$ cat src/rtl/bist_result_monitor.sv
// Purpose: counts per-pattern BIST results over one run and records failing pattern indices in a small FIFO.
// Latency: counters, FIFO and run status update on the edge after the bistdone rising edge; rd_idx/rd_valid are combinational from registers.
// Backpressure: none toward the BIST controller; a fail index that meets a full FIFO (with no pop that cycle) is dropped and fifo_ovf is set.
// Ports: clk, rst (async active-low) | bistmode, bistdone, bistpass from the BIST controller
//        rd_req -> rd_valid, rd_idx fail-index read port | pat_cnt, fail_cnt, fifo_ovf, mon_done, mon_pass run status
module bist_result_monitor #(
  parameter int NUM_PAT    = 2000,
  parameter int IDX_W      = 11,
  parameter int FIFO_DEPTH = 8
) (
  input  logic             clk,
  input  logic             rst,
  input  logic             bistmode,
  input  logic             bistdone,
  input  logic             bistpass,
  input  logic             rd_req,
  output logic             rd_valid,
  output logic [IDX_W-1:0] rd_idx,
  output logic [IDX_W:0]   pat_cnt,
  output logic [IDX_W:0]   fail_cnt,
  output logic             fifo_ovf,
  output logic             mon_done,
  output logic             mon_pass
);

  localparam int             AW         = (FIFO_DEPTH > 1) ? $clog2(FIFO_DEPTH) : 1;
  localparam logic [IDX_W:0] LP_LAST    = (IDX_W+1)'(NUM_PAT);
  localparam logic [IDX_W:0] LP_ONE     = (IDX_W+1)'(1);
  localparam logic [IDX_W:0] LP_FMAX    = '1;
  localparam logic [AW:0]    LP_PTR_ONE = (AW+1)'(1);

  typedef enum logic [1:0] {S_IDLE, S_RUN, S_DONE} state_t;

  state_t           r_state;
  state_t           w_state_nxt;
  logic             r_bistdone_q;
  logic [IDX_W:0]   r_pat_cnt;
  logic [IDX_W:0]   r_fail_cnt;
  logic             r_fifo_ovf;
  logic [IDX_W-1:0] r_mem [FIFO_DEPTH];
  logic [AW:0]      r_wr_ptr;
  logic [AW:0]      r_rd_ptr;

  logic w_event;
  logic w_start;
  logic w_count;
  logic w_fail;
  logic w_last;
  logic w_empty;
  logic w_full;
  logic w_pop;
  logic w_push;

  // A multi-cycle high strobe is a single result: only its rising edge counts.
  assign w_event = bistdone & ~r_bistdone_q;
  assign w_start = (r_state == S_IDLE) & bistmode;
  // Abort (bistmode low in RUN) takes priority over a coincident result.
  assign w_count = (r_state == S_RUN) & bistmode & w_event;
  assign w_fail  = w_count & ~bistpass;
  assign w_last  = w_count & ((r_pat_cnt + LP_ONE) == LP_LAST);

  // Pointers carry one extra wrap bit so full and empty are distinguishable.
  assign w_empty = (r_wr_ptr == r_rd_ptr);
  assign w_full  = (r_wr_ptr[AW] != r_rd_ptr[AW]) && (r_wr_ptr[AW-1:0] == r_rd_ptr[AW-1:0]);
  // A run start flushes the FIFO, which overrides any pop in that cycle.
  assign w_pop   = rd_req & ~w_empty & ~w_start;
  // On a full FIFO a same-cycle pop frees the head slot, so the push still lands.
  assign w_push  = w_fail & (~w_full | w_pop);

  always_ff @(posedge clk or negedge rst) begin
    if (!rst) begin
      r_state <= S_IDLE;
    end else begin
      r_state <= w_state_nxt;
    end
  end

  always_comb begin
    w_state_nxt = r_state;
    case (r_state)
      S_IDLE: if (bistmode) w_state_nxt = S_RUN;
      S_RUN: begin
        if (!bistmode) begin
          w_state_nxt = S_IDLE;
        end else if (w_last) begin
          w_state_nxt = S_DONE;
        end
      end
      S_DONE: if (!bistmode) w_state_nxt = S_IDLE;
      default: w_state_nxt = S_IDLE;
    endcase
  end

  always_ff @(posedge clk or negedge rst) begin
    if (!rst) begin
      r_bistdone_q <= 1'b0;
      r_pat_cnt    <= '0;
      r_fail_cnt   <= '0;
      r_fifo_ovf   <= 1'b0;
      r_wr_ptr     <= '0;
      r_rd_ptr     <= '0;
    end else begin
      r_bistdone_q <= bistdone;
      if (w_start) begin
        r_pat_cnt  <= '0;
        r_fail_cnt <= '0;
        r_fifo_ovf <= 1'b0;
        r_wr_ptr   <= '0;
        r_rd_ptr   <= '0;
      end else begin
        if (w_count) r_pat_cnt <= r_pat_cnt + LP_ONE;
        if (w_fail && (r_fail_cnt != LP_FMAX)) r_fail_cnt <= r_fail_cnt + LP_ONE;
        if (w_fail && w_full && !w_pop) r_fifo_ovf <= 1'b1;
        if (w_push) r_wr_ptr <= r_wr_ptr + LP_PTR_ONE;
        if (w_pop) r_rd_ptr <= r_rd_ptr + LP_PTR_ONE;
      end
    end
  end

  // Storage needs no reset: rd_idx is masked to zero whenever the FIFO is empty.
  always_ff @(posedge clk) begin
    if (w_push) r_mem[r_wr_ptr[AW-1:0]] <= r_pat_cnt[IDX_W-1:0];
  end

  assign rd_valid = ~w_empty;
  assign rd_idx   = w_empty ? '0 : r_mem[r_rd_ptr[AW-1:0]];
  assign pat_cnt  = r_pat_cnt;
  assign fail_cnt = r_fail_cnt;
  assign fifo_ovf = r_fifo_ovf;
  assign mon_done = (r_state == S_DONE);
  // fail_cnt already includes the final result on the edge that enters DONE.
  assign mon_pass = (r_state == S_DONE) && (r_fail_cnt == '0);

endmodule

$ cat config.mk
export PLATFORM = asap7
export DESIGN_NAME = bist_result_monitor
export DESIGN_NICKNAME = d
export VERILOG_FILES = /design/src/rtl/bist_result_monitor.sv
export SDC_FILE = /design/constraint.sdc
export NUM_CORES = 1
export LEC_CHECK = 0
export BUFFER_PORTS_ARGS = -buffer_cell BUFx4_ASAP7_75t_R
export CAP_MARGIN = 20
export CORE_MARGIN = 1
export CORE_UTILIZATION = 55
export CORNER = TC
export DETAILED_ROUTE_END_ITERATION = 10
export PLACE_DENSITY = 0.78
export SLEW_MARGIN = 40
export SYNTH_ARGS = -nofsm -noshare
export SYNTH_HDL_FRONTEND = slang
export SYNTH_SLANG_ARGS = --single-unit
$ cat constraint.sdc
# times in ps, capacitances in fF
create_clock -name clk -period 270 [get_ports clk]
set_clock_uncertainty 5 [all_clocks]
set_input_delay 27 -clock clk [delete_from_list [all_inputs] [get_ports clk]]
set_output_delay 27 -clock clk [all_outputs]
set_load 2 [all_outputs]
==> results of run 1 <==
## synth_stat cells (all sizes together)
cell and number:
AOI21 14, NAND2 120, AND3 26, INV 81
XOR2 4, AND4 9, AO32 3, DFFASRHQN 36
BUF 48, TIEHI 1, OR3 27, XNOR2 17
OAI21 6, OA21 84, AO211 4, NAND3 2
DFFHQN 88, AND2 19, OR4 10, AO21 30
AO22 2, AND5 5, NOR3 2, OA211 48
OR5 3, NOR2 19
## flip-flops by register name, indices dropped and copies added (netlist names)
signal,cells
r_wr_ptr,4
r_bistdone_q,1
fail_cnt,12
r_state,2
pat_cnt,12
r_mem,88
fifo_ovf,1
r_rd_ptr,4
## layer usage
layer / part of all wire [%] / track usage (%) / routed length [um] / up-vias
M1: - / - / - / 2688
M2: 35 / 25.8 / 726 / 3853
M3: 52 / 23.3 / 1090 / 476
M4: 11 / 2.91 / 221 / 55
M5: 2.4 / 2.64 / 51 / 0
M6: 0 / 0 / 0 / 0
M7: 0 / 0 / 0 / -
## metrics by stage
stage / utilization, % / instances / setup TNS [ps] / worst slack, ps / area [sq um]
after floorplan: - / 743 / -312 / -13.0 / 95.2
after global placement: 64.7 / 912 / -1156 / -24.3 / 106
after CTS: 71.3 / 981 / -2900 / -102 / 117
after global routing: 74.3 / 991 / -4475 / -110 / 122
after detailed placement: 64.7 / 912 / -1470 / -26.4 / 106
final: 74.3 / 991 / -3866 / -102 / 122
## cell families after synthesis
kind of cell | after synthesis | synth area share, %
AO/OA/AOI/OAI | 191 | 22.3
XOR/XNOR | 21 | 3.64
buffers and inverters | 129 | 8.08
flip-flops | 124 | 42.3
other | 1 | 0.0470
AND/OR/NAND/NOR | 242 | 23.7
## what timing repair did
item | CTS | global route
gates resized for setup | 73 | 87
gates cloned | 11 | 4
hold buffers | 9 | 1
endpoints found under the hold margin | 41 | 1
setup endpoints to repair | 130 | 134
setup buffers | 19 | 5
pin swaps | 21 | 23
## where the power goes
part | switching (mW) | internal [mW] | total (mW)
logic | 0.393 | 0.549 | 0.942
clock network | 0.232 | 0.381 | 0.613
registers | 0.0317 | 0.534 | 0.566
## worst max-delay path, stage by stage (launching register included)
cell and delay [ps]:
DFFASRHQNx1 63, BUFx6f 28, BUFx12f 22, NAND2x1 10, OA211x2 37, OR3x1 29
OA211x2 36, BUFx4 28
## worst max-delay path by stage
stage | from | end | slack, ps
3_5_place_dp | r_rd_ptr[1]$_DFFE_PN0P_ | rd_idx[6] | -26
6_report | r_rd_ptr[0]$_DFFE_PN0P_ | rd_idx[8] | -102
3_3_place_gp | r_rd_ptr[1]$_DFFE_PN0P_ | rd_idx[6] | -24
2_1_floorplan | r_wr_ptr[2]$_DFFE_PN0P_ | r_mem[7][6]$_DFFE_PP_ | -13
5_1_grt | r_rd_ptr[0]$_DFFE_PN0P_ | rd_idx[8] | -110
4_1_cts | r_rd_ptr[0]$_DFFE_PN0P_ | rd_idx[8] | -102
## cell usage in the layout, fill, tap and decap left out, types with 12 or more instances in the layout
master	n
OR3x1	26
AND3x1	24
AND2x2	18
NOR2x1	18
INVx1	69
NAND2x1	61
BUFx4	32
NAND2x2	59
OA21x2	84
TIEHIx1	36
BUFx2	20
DFFASRHQNx1	36
INVx3	12
BUFx6f	46
AOI21x1	14
DFFHQNx1	88
AO21x1	28
BUFx3	66
BUFx10	17
OA211x2	48
XNOR2x2	16
## final cells by class
cell class	count	area, sq um
inverter	81	3.92
fill	717	42.2
tie	36	1.57
timing repair buffer	170	19.1
tap	94	2.74
multi-input combinational	454	50.1
clock inverter	7	0.612
clock buffer	25	4.86
sequential	124	39.3
==> qor.yml, run 1 <==
run_status: "finished with violations"
drt_wl_total_um: 2090
critPathMaxFanout: 8
drc: 0
crit_path_end_kind: "output pin"
hold_violations: 0
fin_nets: 890
critPathRequiredTime_ps: 238
via_per_inst: 7.14
fin_crit_sh_pct: 138
root_buffer: "BUFx4"
ys_types: 33
ir_drop_uv: 7280
final_layout_size_suffix_gt1_share_pct: 51.3
clockBufferDepth: 2
place.gp.congestion: 0.562
power_mw: 2.12
power.density_nw_per_um2: 17300
setup_viol: 116
num_rows: 47
synth_top_cell_area_share_pct: 27.6
r2r_end: "r_mem[4][6]$_DFFE_PP_"
syn-cell-area_sq_um: 93.0
synth_area_per_cell_sq_um: 0.131
cts_made_buffers: 17
htreeDepth: 4
synth_top_area_cell: "DFFHQNx1"
hold_depth: 4
violations: "setup timing"
die_y_um: 15.0
yosysWarnings: 1
rsz0062_at_grt: "true"
relSlewSlack_pct: 47.5
hp-start: "bistmode"
syn_inst: 708
grt_max_degree: 37
drv_cap: 0
wl_per_cell_um: 2.11
min_period_ps: 372
min_to: "r_state[0]$_DFFE_PN0P_"
p_leak_nw: 135
n_antenna_cell: 0
synth.ff_latch_count: 124
die_area_sq_um: 225
worst_slew_pin_slew_ps: 168
ant_nets: 0
grt_pass1_wl_um: 3260
port-buffer-count: 44
criticalPathCategory: "reg -> out"
start_kind: "flop"
pin_count: 45
arrival_ps: 340
rrSetupSlack_ps: -42
drv_slew: 0
syn2layout_area_growth_pct: 31.5
cts_tree: "built"
firstDrtPassIters: 4
track_usage_pct: 11.2
drt_iter0_drc: 177
insertion_delay_ps: 83
grt_pass1_vias: 6479
worstHoldPathType: "in -> reg"
initial_core_util_pct: 56.5
post_synth_main_area_contributors: "DFFHQNx1 28%, DFFASRHQNx1 15%, NAND2x1 11%"
core_sq_um: 164
crit-reg2reg-launch: "r_rd_ptr[0]$_DFFE_PN0P_"
grt_overflow: 0
reg2regPathDepth: 8
whs_ps: 4.20
setup_ws_ps: -102
die-width_um: 15.0
clock_sinks: 124
dp_hpwl_um: 1380
dr_total_vias: 7072
max_freq_mhz: 2690
seq_area_frac_synth_pct: 42.3
clkTransAtPathRegs_ps: 15
Power figures use the tool's default switching activity.
==> run 2: changes to the inputs <==
==> constraint.sdc (replaced) <==
# times in ps, capacitances in fF
create_clock -name clk -period 270 [get_ports clk]
set_clock_uncertainty 5 [all_clocks]
set_input_delay 54 -clock clk [delete_from_list [all_inputs] [get_ports clk]]
set_output_delay 54 -clock clk [all_outputs]
set_load 2 [all_outputs]
==> qor.yml, run 2 (synthesis gave the netlist of run 1 again) <==
run_status: "finished with violations"  # unchanged
violations: "setup timing"  # unchanged
worst_slew_pin_slew_ps: 169  # was 168 ps
final_area_sq_um: 130  # was 122 sq um
grt_max_degree: 37  # unchanged
setup_viol: 128  # was 116
mostFrequentLayoutCells: "114 x BUFx3, 88 x DFFHQNx1, 84 x OA21x2, 72 x BUFx6f, 62 x NAND2x1"  # was 88 x DFFHQNx1, 84 x OA21x2, 69 x INVx1, 66 x BUFx3, 61 x NAND2x1
fin_setup_tns_ps: -6990  # was -3866 ps
fin_nets: 948  # was 890
grt_overflow: 0  # unchanged
pin_count: 45  # unchanged
max_stage_delay_ps: 62  # was 63 ps
port-buffer-count: 44  # unchanged
placed_area_sq_um: 108  # was 106 sq um
cp_slowest_cell: "DFFASRHQNx1"  # unchanged
critPathBufInv: 3  # unchanged
dp_cells: 930  # was 912
insertion_delay_ps: 85  # was 83 ps
syn2layout_area_growth_pct: 39.4  # was 31.5%
min_period_ps: 400  # was 372 ps
drt_iter0_drc: 144  # was 177
track_usage_pct: 12.7  # was 11.2%
drt_wl_total_um: 2520  # was 2090 um
power.density_nw_per_um2: 17000  # was 17300 nW/um^2
wl_m3_um: 1350  # was 1090 um
ant_nets: 0  # unchanged
crit_chain: "BUFx6f, XOR2x2, OR4x1, BUFx3, OA211x2, BUFx6f"  # was BUFx6f, BUFx12f, NAND2x1, OA211x2, OR3x1, OA211x2, BUFx4
p_leak_nw: 151  # was 135 nW
drc: 0  # unchanged
clockBufferDepth: 2  # unchanged
cts_tree: "built"  # unchanged
intPower_mw: 1.50  # was 1.46 mW
rsz0062_at_grt: "true"  # unchanged
final_layout_size_suffix_gt1_share_pct: 56.5  # was 51.3%
grt_pass1_wl_um: 3600  # was 3260 um
firstDrtPassIters: 4  # unchanged
place.gp.congestion: 0.594  # was 0.562
num_rows: 47  # unchanged
nFillCells: 637  # was 717
multi_input_area_sq_um: 51.1  # was 50.1 sq um
cp_common_cell: "BUFx6f"  # was OA211x2
p_sw_share_pct: 32.0  # was 31.0%
hold_violations: 0  # unchanged
p_clk_share_pct: 26.0  # was 28.9%
layout_commonest_cell: "BUFx3"  # was DFFHQNx1
worstHoldPathType: "in -> reg"  # unchanged
dr_total_vias: 7758  # was 7072
core_sq_um: 164  # unchanged
htreeDepth: 4  # unchanged
criticalPathCategory: "reg -> out"  # unchanged
start_kind: "flop"  # unchanged
cts_made_buffers: 17  # unchanged
wl_per_cell_um: 2.41  # was 2.11 um
initial_core_util_pct: 56.5  # unchanged
layoutNonFillerInstCount: 1049  # was 991
power_mw: 2.20  # was 2.12 mW
clkTransAtPathRegs_ps: 14  # was 15 ps
wl_m2_um: 768  # was 726 um
clock_sinks: 124  # unchanged
m4_length_um: 323  # was 221 um
max_freq_mhz: 2500  # was 2690 MHz
fin_crit_sh_pct: 148  # was 138%
drv_cap: 0  # unchanged
seq_power_share_pct: 25.6  # was 26.7%
crit_path_end_kind: "output pin"  # unchanged
via_per_inst: 7.40  # was 7.14
setup_ws_ps: -130  # was -102 ps
grt_pass1_vias: 6884  # was 6479
relSlewSlack_pct: 47.2  # was 47.5%
seq_area_sq_um: 39.3  # unchanged
root_buffer: "BUFx4"  # unchanged
critPathMaxFanout: 6  # was 8
critPathRequiredTime_ps: 211  # was 238 ps
whs_ps: 9.69  # was 4.20 ps
drv_slew: 0  # unchanged
critPathTopFamily: "buffers and inverters"  # unchanged
arrival_ps: 341  # was 340 ps
switchingPower_uw: 705  # was 657 uW
die_y_um: 15.0  # unchanged
largest_reg_flops: 88  # unchanged
ir_drop_uv: 6350  # was 7280 uV
n_antenna_cell: 0  # unchanged
die_area_sq_um: 225  # unchanged
dp_hpwl_um: 1460  # was 1380 um
die-width_um: 15.0  # unchanged
combPwrFrac_pct: 48.4  # was 44.4%
[run 2: cell types whose count changed in the layout (fill, tap and decap cells not counted), moves of 4 or more]
cell and delta:
BUFx6f +26, NOR2x1 -4, BUFx2 -6, INVx1 -15, BUFx4f +13, INVx4 +9, NOR2x2 +4, BUFx4 -24
BUFx3 +48, INVx2 +9
[run 2: cell type report]
cell class / count / share of cell area, %
sequential: 124 / 30.3
tap: 94 / 2.11
timing repair buffer: 228 / 19.7
clock buffer: 23 / 3.31
tie: 36 / 1.21
inverter: 81 / 3.32
clock inverter: 9 / 0.551
multi-input combinational: 454 / 39.4
[run 2: final timing paths]
| kind | startpoint | end | slack (ps) | cells after the start |
|---|---|---|---|---|
| worst min register to register | r_mem[2][5]$_DFFE_PP_ | r_mem[2][5]$_DFFE_PP_ | 50 | 1 |
| worst min-delay path | rd_req | r_rd_ptr[0]$_DFFE_PN0P_ | 10 | 4 |
| worst max-delay path | r_rd_ptr[0]$_DFFE_PN0P_ | rd_idx[8] | -130 | 6 |
| min in group asynchronous | rst | r_rd_ptr[3]$_DFFE_PN0P_ | 25 | 3 |
| max in group asynchronous | rst | pat_cnt[9]$_DFFE_PN0P_ | 188 | 3 |
| worst max register to register | r_rd_ptr[1]$_DFFE_PN0P_ | r_mem[6][8]$_DFFE_PP_ | -67 | 11 |
[run 2: tightest hold or removal path, delay by kind of cell]
family / cells / cell delay (ps)
AO/OA/AOI/OAI: 2 / 22
AND/OR/NAND/NOR: 1 / 11
buffers and inverters: 1 / 24
[run 2: routing by layer]
layer	share of wire, %	track usage [%]
M7	0	0
M4	13	3.81
M3	54	27.3
M6	0	0
M2	30	27.3
M5	3.1	3.37
[run 2: power groups by stage]
stage	sequential, mW	clock, mW	combinational, mW
2_1_floorplan	0.574	0	0.581
3_3_place_gp	0.578	0	0.789
3_5_place_dp	0.579	0	0.794
4_1_cts	0.560	0.570	0.982
5_1_grt	0.565	0.591	1.09
6_report	0.564	0.573	1.07
[run 2: stage by stage]
step                      util [%]  setup WS, ps
after floorplan                  -         -28.2
after global placement        65.7         -60.6
after detailed placement      65.7         -63.0
after CTS                     74.4          -126
after global routing          78.8          -139
final                         78.8          -130
[run 2: timing repair]
item                                    in CTS  in global routing
endpoints found under the setup margin     137                149
pin swaps                                   28                 27
hold endpoints to repair                    37                  0
setup buffers                               49                 23
hold buffers                                 3                  0
gates cloned                                15                  4
resized for setup                          120                120
==> run 3: changes to the inputs <==
ABC_AREA = 0   (was not set)
SETUP_SLACK_MARGIN = 20.0   (was not set)
==> qor.yml, run 3 (synthesis gave the netlist of run 1 again) <==
p_leak_nw: 161  # was 151 nW
track_usage_pct: 12.7  # about the same
run_status: "finished with violations"  # unchanged
clock_sinks: 124  # unchanged
clockBufferDepth: 2  # unchanged
grt_max_degree: 32  # was 37
worstHoldPathType: "in -> reg"  # unchanged
rsz0062_at_grt: "true"  # unchanged
die_area_sq_um: 225  # unchanged
grt_overflow: 0  # unchanged
fin_setup_tns_ps: -5132  # was -6990 ps
crit_chain: "BUFx6f, BUFx3, NAND2x1, OA211x2, OR3x1, OA211x2, BUFx4"  # was BUFx6f, XOR2x2, OR4x1, BUFx3, OA211x2, BUFx6f
nFillCells: 579  # was 637
place.gp.congestion: 0.583  # was 0.594
rrSetupSlack_ps: -57  # was -67 ps
whs_ps: 8.50  # was 9.69 ps
grt_pass1_vias: 7028  # was 6884
drv_slew: 0  # unchanged
violations: "setup timing"  # unchanged
utilization_pct: 81.3  # was 78.8%
dr_total_vias: 8016  # was 7758
cp_common_cell: "OA211x2"  # was BUFx6f
fin_nets: 974  # was 948
firstDrtPassIters: 4  # unchanged
setup_ws_ps: -139  # was -130 ps
drt_wl_total_um: 2740  # was 2520 um
core_sq_um: 164  # unchanged
critPathRequiredTime_ps: 211  # about the same
die-width_um: 15.0  # unchanged
start_kind: "flop"  # unchanged
critPathBufInv: 3  # unchanged
drc: 0  # unchanged
fin_crit_sh_pct: 151  # was 148%
port-buffer-count: 44  # unchanged
insertion_delay_ps: 86  # was 85 ps
initial_core_util_pct: 56.5  # unchanged
ant_nets: 0  # unchanged
min_period_ps: 409  # was 400 ps
die_y_um: 15.0  # unchanged
dp_hpwl_um: 1440  # was 1460 um
final_layout_size_suffix_gt1_share_pct: 57.8  # was 56.5%
critPathTopFamily: "buffers and inverters"  # unchanged
htreeDepth: 4  # unchanged
max_stage_delay_ps: 69  # was 62 ps
cp_slowest_cell: "DFFASRHQNx1"  # unchanged
num_rows: 47  # unchanged
critPathMaxFanout: 6  # unchanged
ir_drop_uv: 6920  # was 6350 uV
criticalPathCategory: "reg -> out"  # unchanged
layout_commonest_cell: "BUFx3"  # unchanged
power.density_nw_per_um2: 16600  # was 17000 nW/um^2
root_buffer: "BUFx4"  # unchanged
crit_path_end_kind: "output pin"  # unchanged
clkTransAtPathRegs_ps: 15  # was 14 ps
drv_cap: 0  # unchanged
via_per_inst: 7.46  # was 7.40
cts_made_buffers: 17  # unchanged
syn2layout_area_growth_pct: 43.8  # was 39.4%
grt_pass1_wl_um: 3630  # was 3600 um
arrival_ps: 350  # was 341 ps
setup_viol: 142  # was 128
drt_iter0_drc: 237  # was 144
mostFrequentLayoutCells: "132 x BUFx3, 90 x BUFx6f, 88 x DFFHQNx1, 84 x OA21x2, 62 x NAND2x1"  # was 114 x BUFx3, 88 x DFFHQNx1, 84 x OA21x2, 72 x BUFx6f, 62 x NAND2x1
relSlewSlack_pct: 49.9  # was 47.2%
worst_slew_pin_slew_ps: 160  # was 169 ps
cts_tree: "built"  # unchanged
wl_per_cell_um: 2.55  # was 2.41 um
max_freq_mhz: 2450  # was 2500 MHz
pin_count: 45  # unchanged
largest_reg_flops: 88  # unchanged
hold_violations: 0  # unchanged
n_antenna_cell: 0  # unchanged
[run 3: cell types whose count changed in the layout (fill, tap and decap cells not counted), sizes merged]
cell	change
OA211	+1
AND3	+1
NAND2	+1
BUF	+23
[run 3: what timing repair did]
action,in CTS,in global routing
hold endpoints to repair,37,0
setup endpoints to repair,158,156
setup buffers,57,33
pin swaps,49,39
gates resized for setup,168,109
hold buffers,6,0
cloned,8,5
[run 3: worst paths after layout]
kind | start | to | cells past startpoint
setup reg to reg | r_rd_ptr[0]$_DFFE_PN0P_ | r_rd_ptr[2]$_DFFE_PN0P_ | 9
hold / removal | rd_req | r_rd_ptr[0]$_DFFE_PN0P_ | 3
min in group asynchronous | rst | pat_cnt[5]$_DFFE_PN0P_ | 4
setup / recovery | r_rd_ptr[0]$_DFFE_PN0P_ | rd_idx[1] | 7
max in group asynchronous | rst | pat_cnt[2]$_DFFE_PN0P_ | 5
hold reg to reg | r_mem[2][4]$_DFFE_PP_ | r_mem[2][4]$_DFFE_PP_ | 1
[run 3: worst min-delay path, stage by stage]
cell and delay, ps:
BUFx4 28, NAND2x2 16, AOI21x1 12
[run 3: where the power goes]
part / internal [mW] / switching [mW]
combinational: 0.576 / 0.407
sequential: 0.533 / 0.0319
clock: 0.420 / 0.253
total: 1.53 / 0.692
[run 3: per-stage QoR]
stage | power [mW] | instances | area, sq um | setup slack [ps]
2_1_floorplan | 1.15 | 743 | 95.8 | -28.2
3_3_place_gp | 1.39 | 934 | 108 | -46.0
3_5_place_dp | 1.40 | 934 | 108 | -50.9
4_1_cts | 2.10 | 1037 | 125 | -135
5_1_grt | 2.26 | 1075 | 134 | -145
6_report | 2.22 | 1075 | 134 | -139
[run 3: layer usage]
layer | up-vias | GRT usage [%] | wire length (um)
M7 | - | 0 | 0
M6 | 0 | 0 | 0
M4 | 117 | 2.68 | 340
M3 | 728 | 27.9 | 1470
M1 | 2861 | - | -
M5 | 0 | 3.42 | 102
M2 | 4310 | 27.6 | 829
[run 3: layout make-up]
cell class | count | area, sq um | share of cell area (%)
Clock buffer | 23 | 5.16 | 3.86
Sequential cell | 124 | 39.3 | 29.4
Clock inverter | 9 | 0.802 | 0.600
Tie cell | 36 | 1.57 | 1.18
Timing Repair Buffer | 251 | 28.2 | 21.1
Tap cell | 94 | 2.74 | 2.05
Inverter | 81 | 4.37 | 3.27
Multi-Input combinational cell | 457 | 51.5 | 38.5
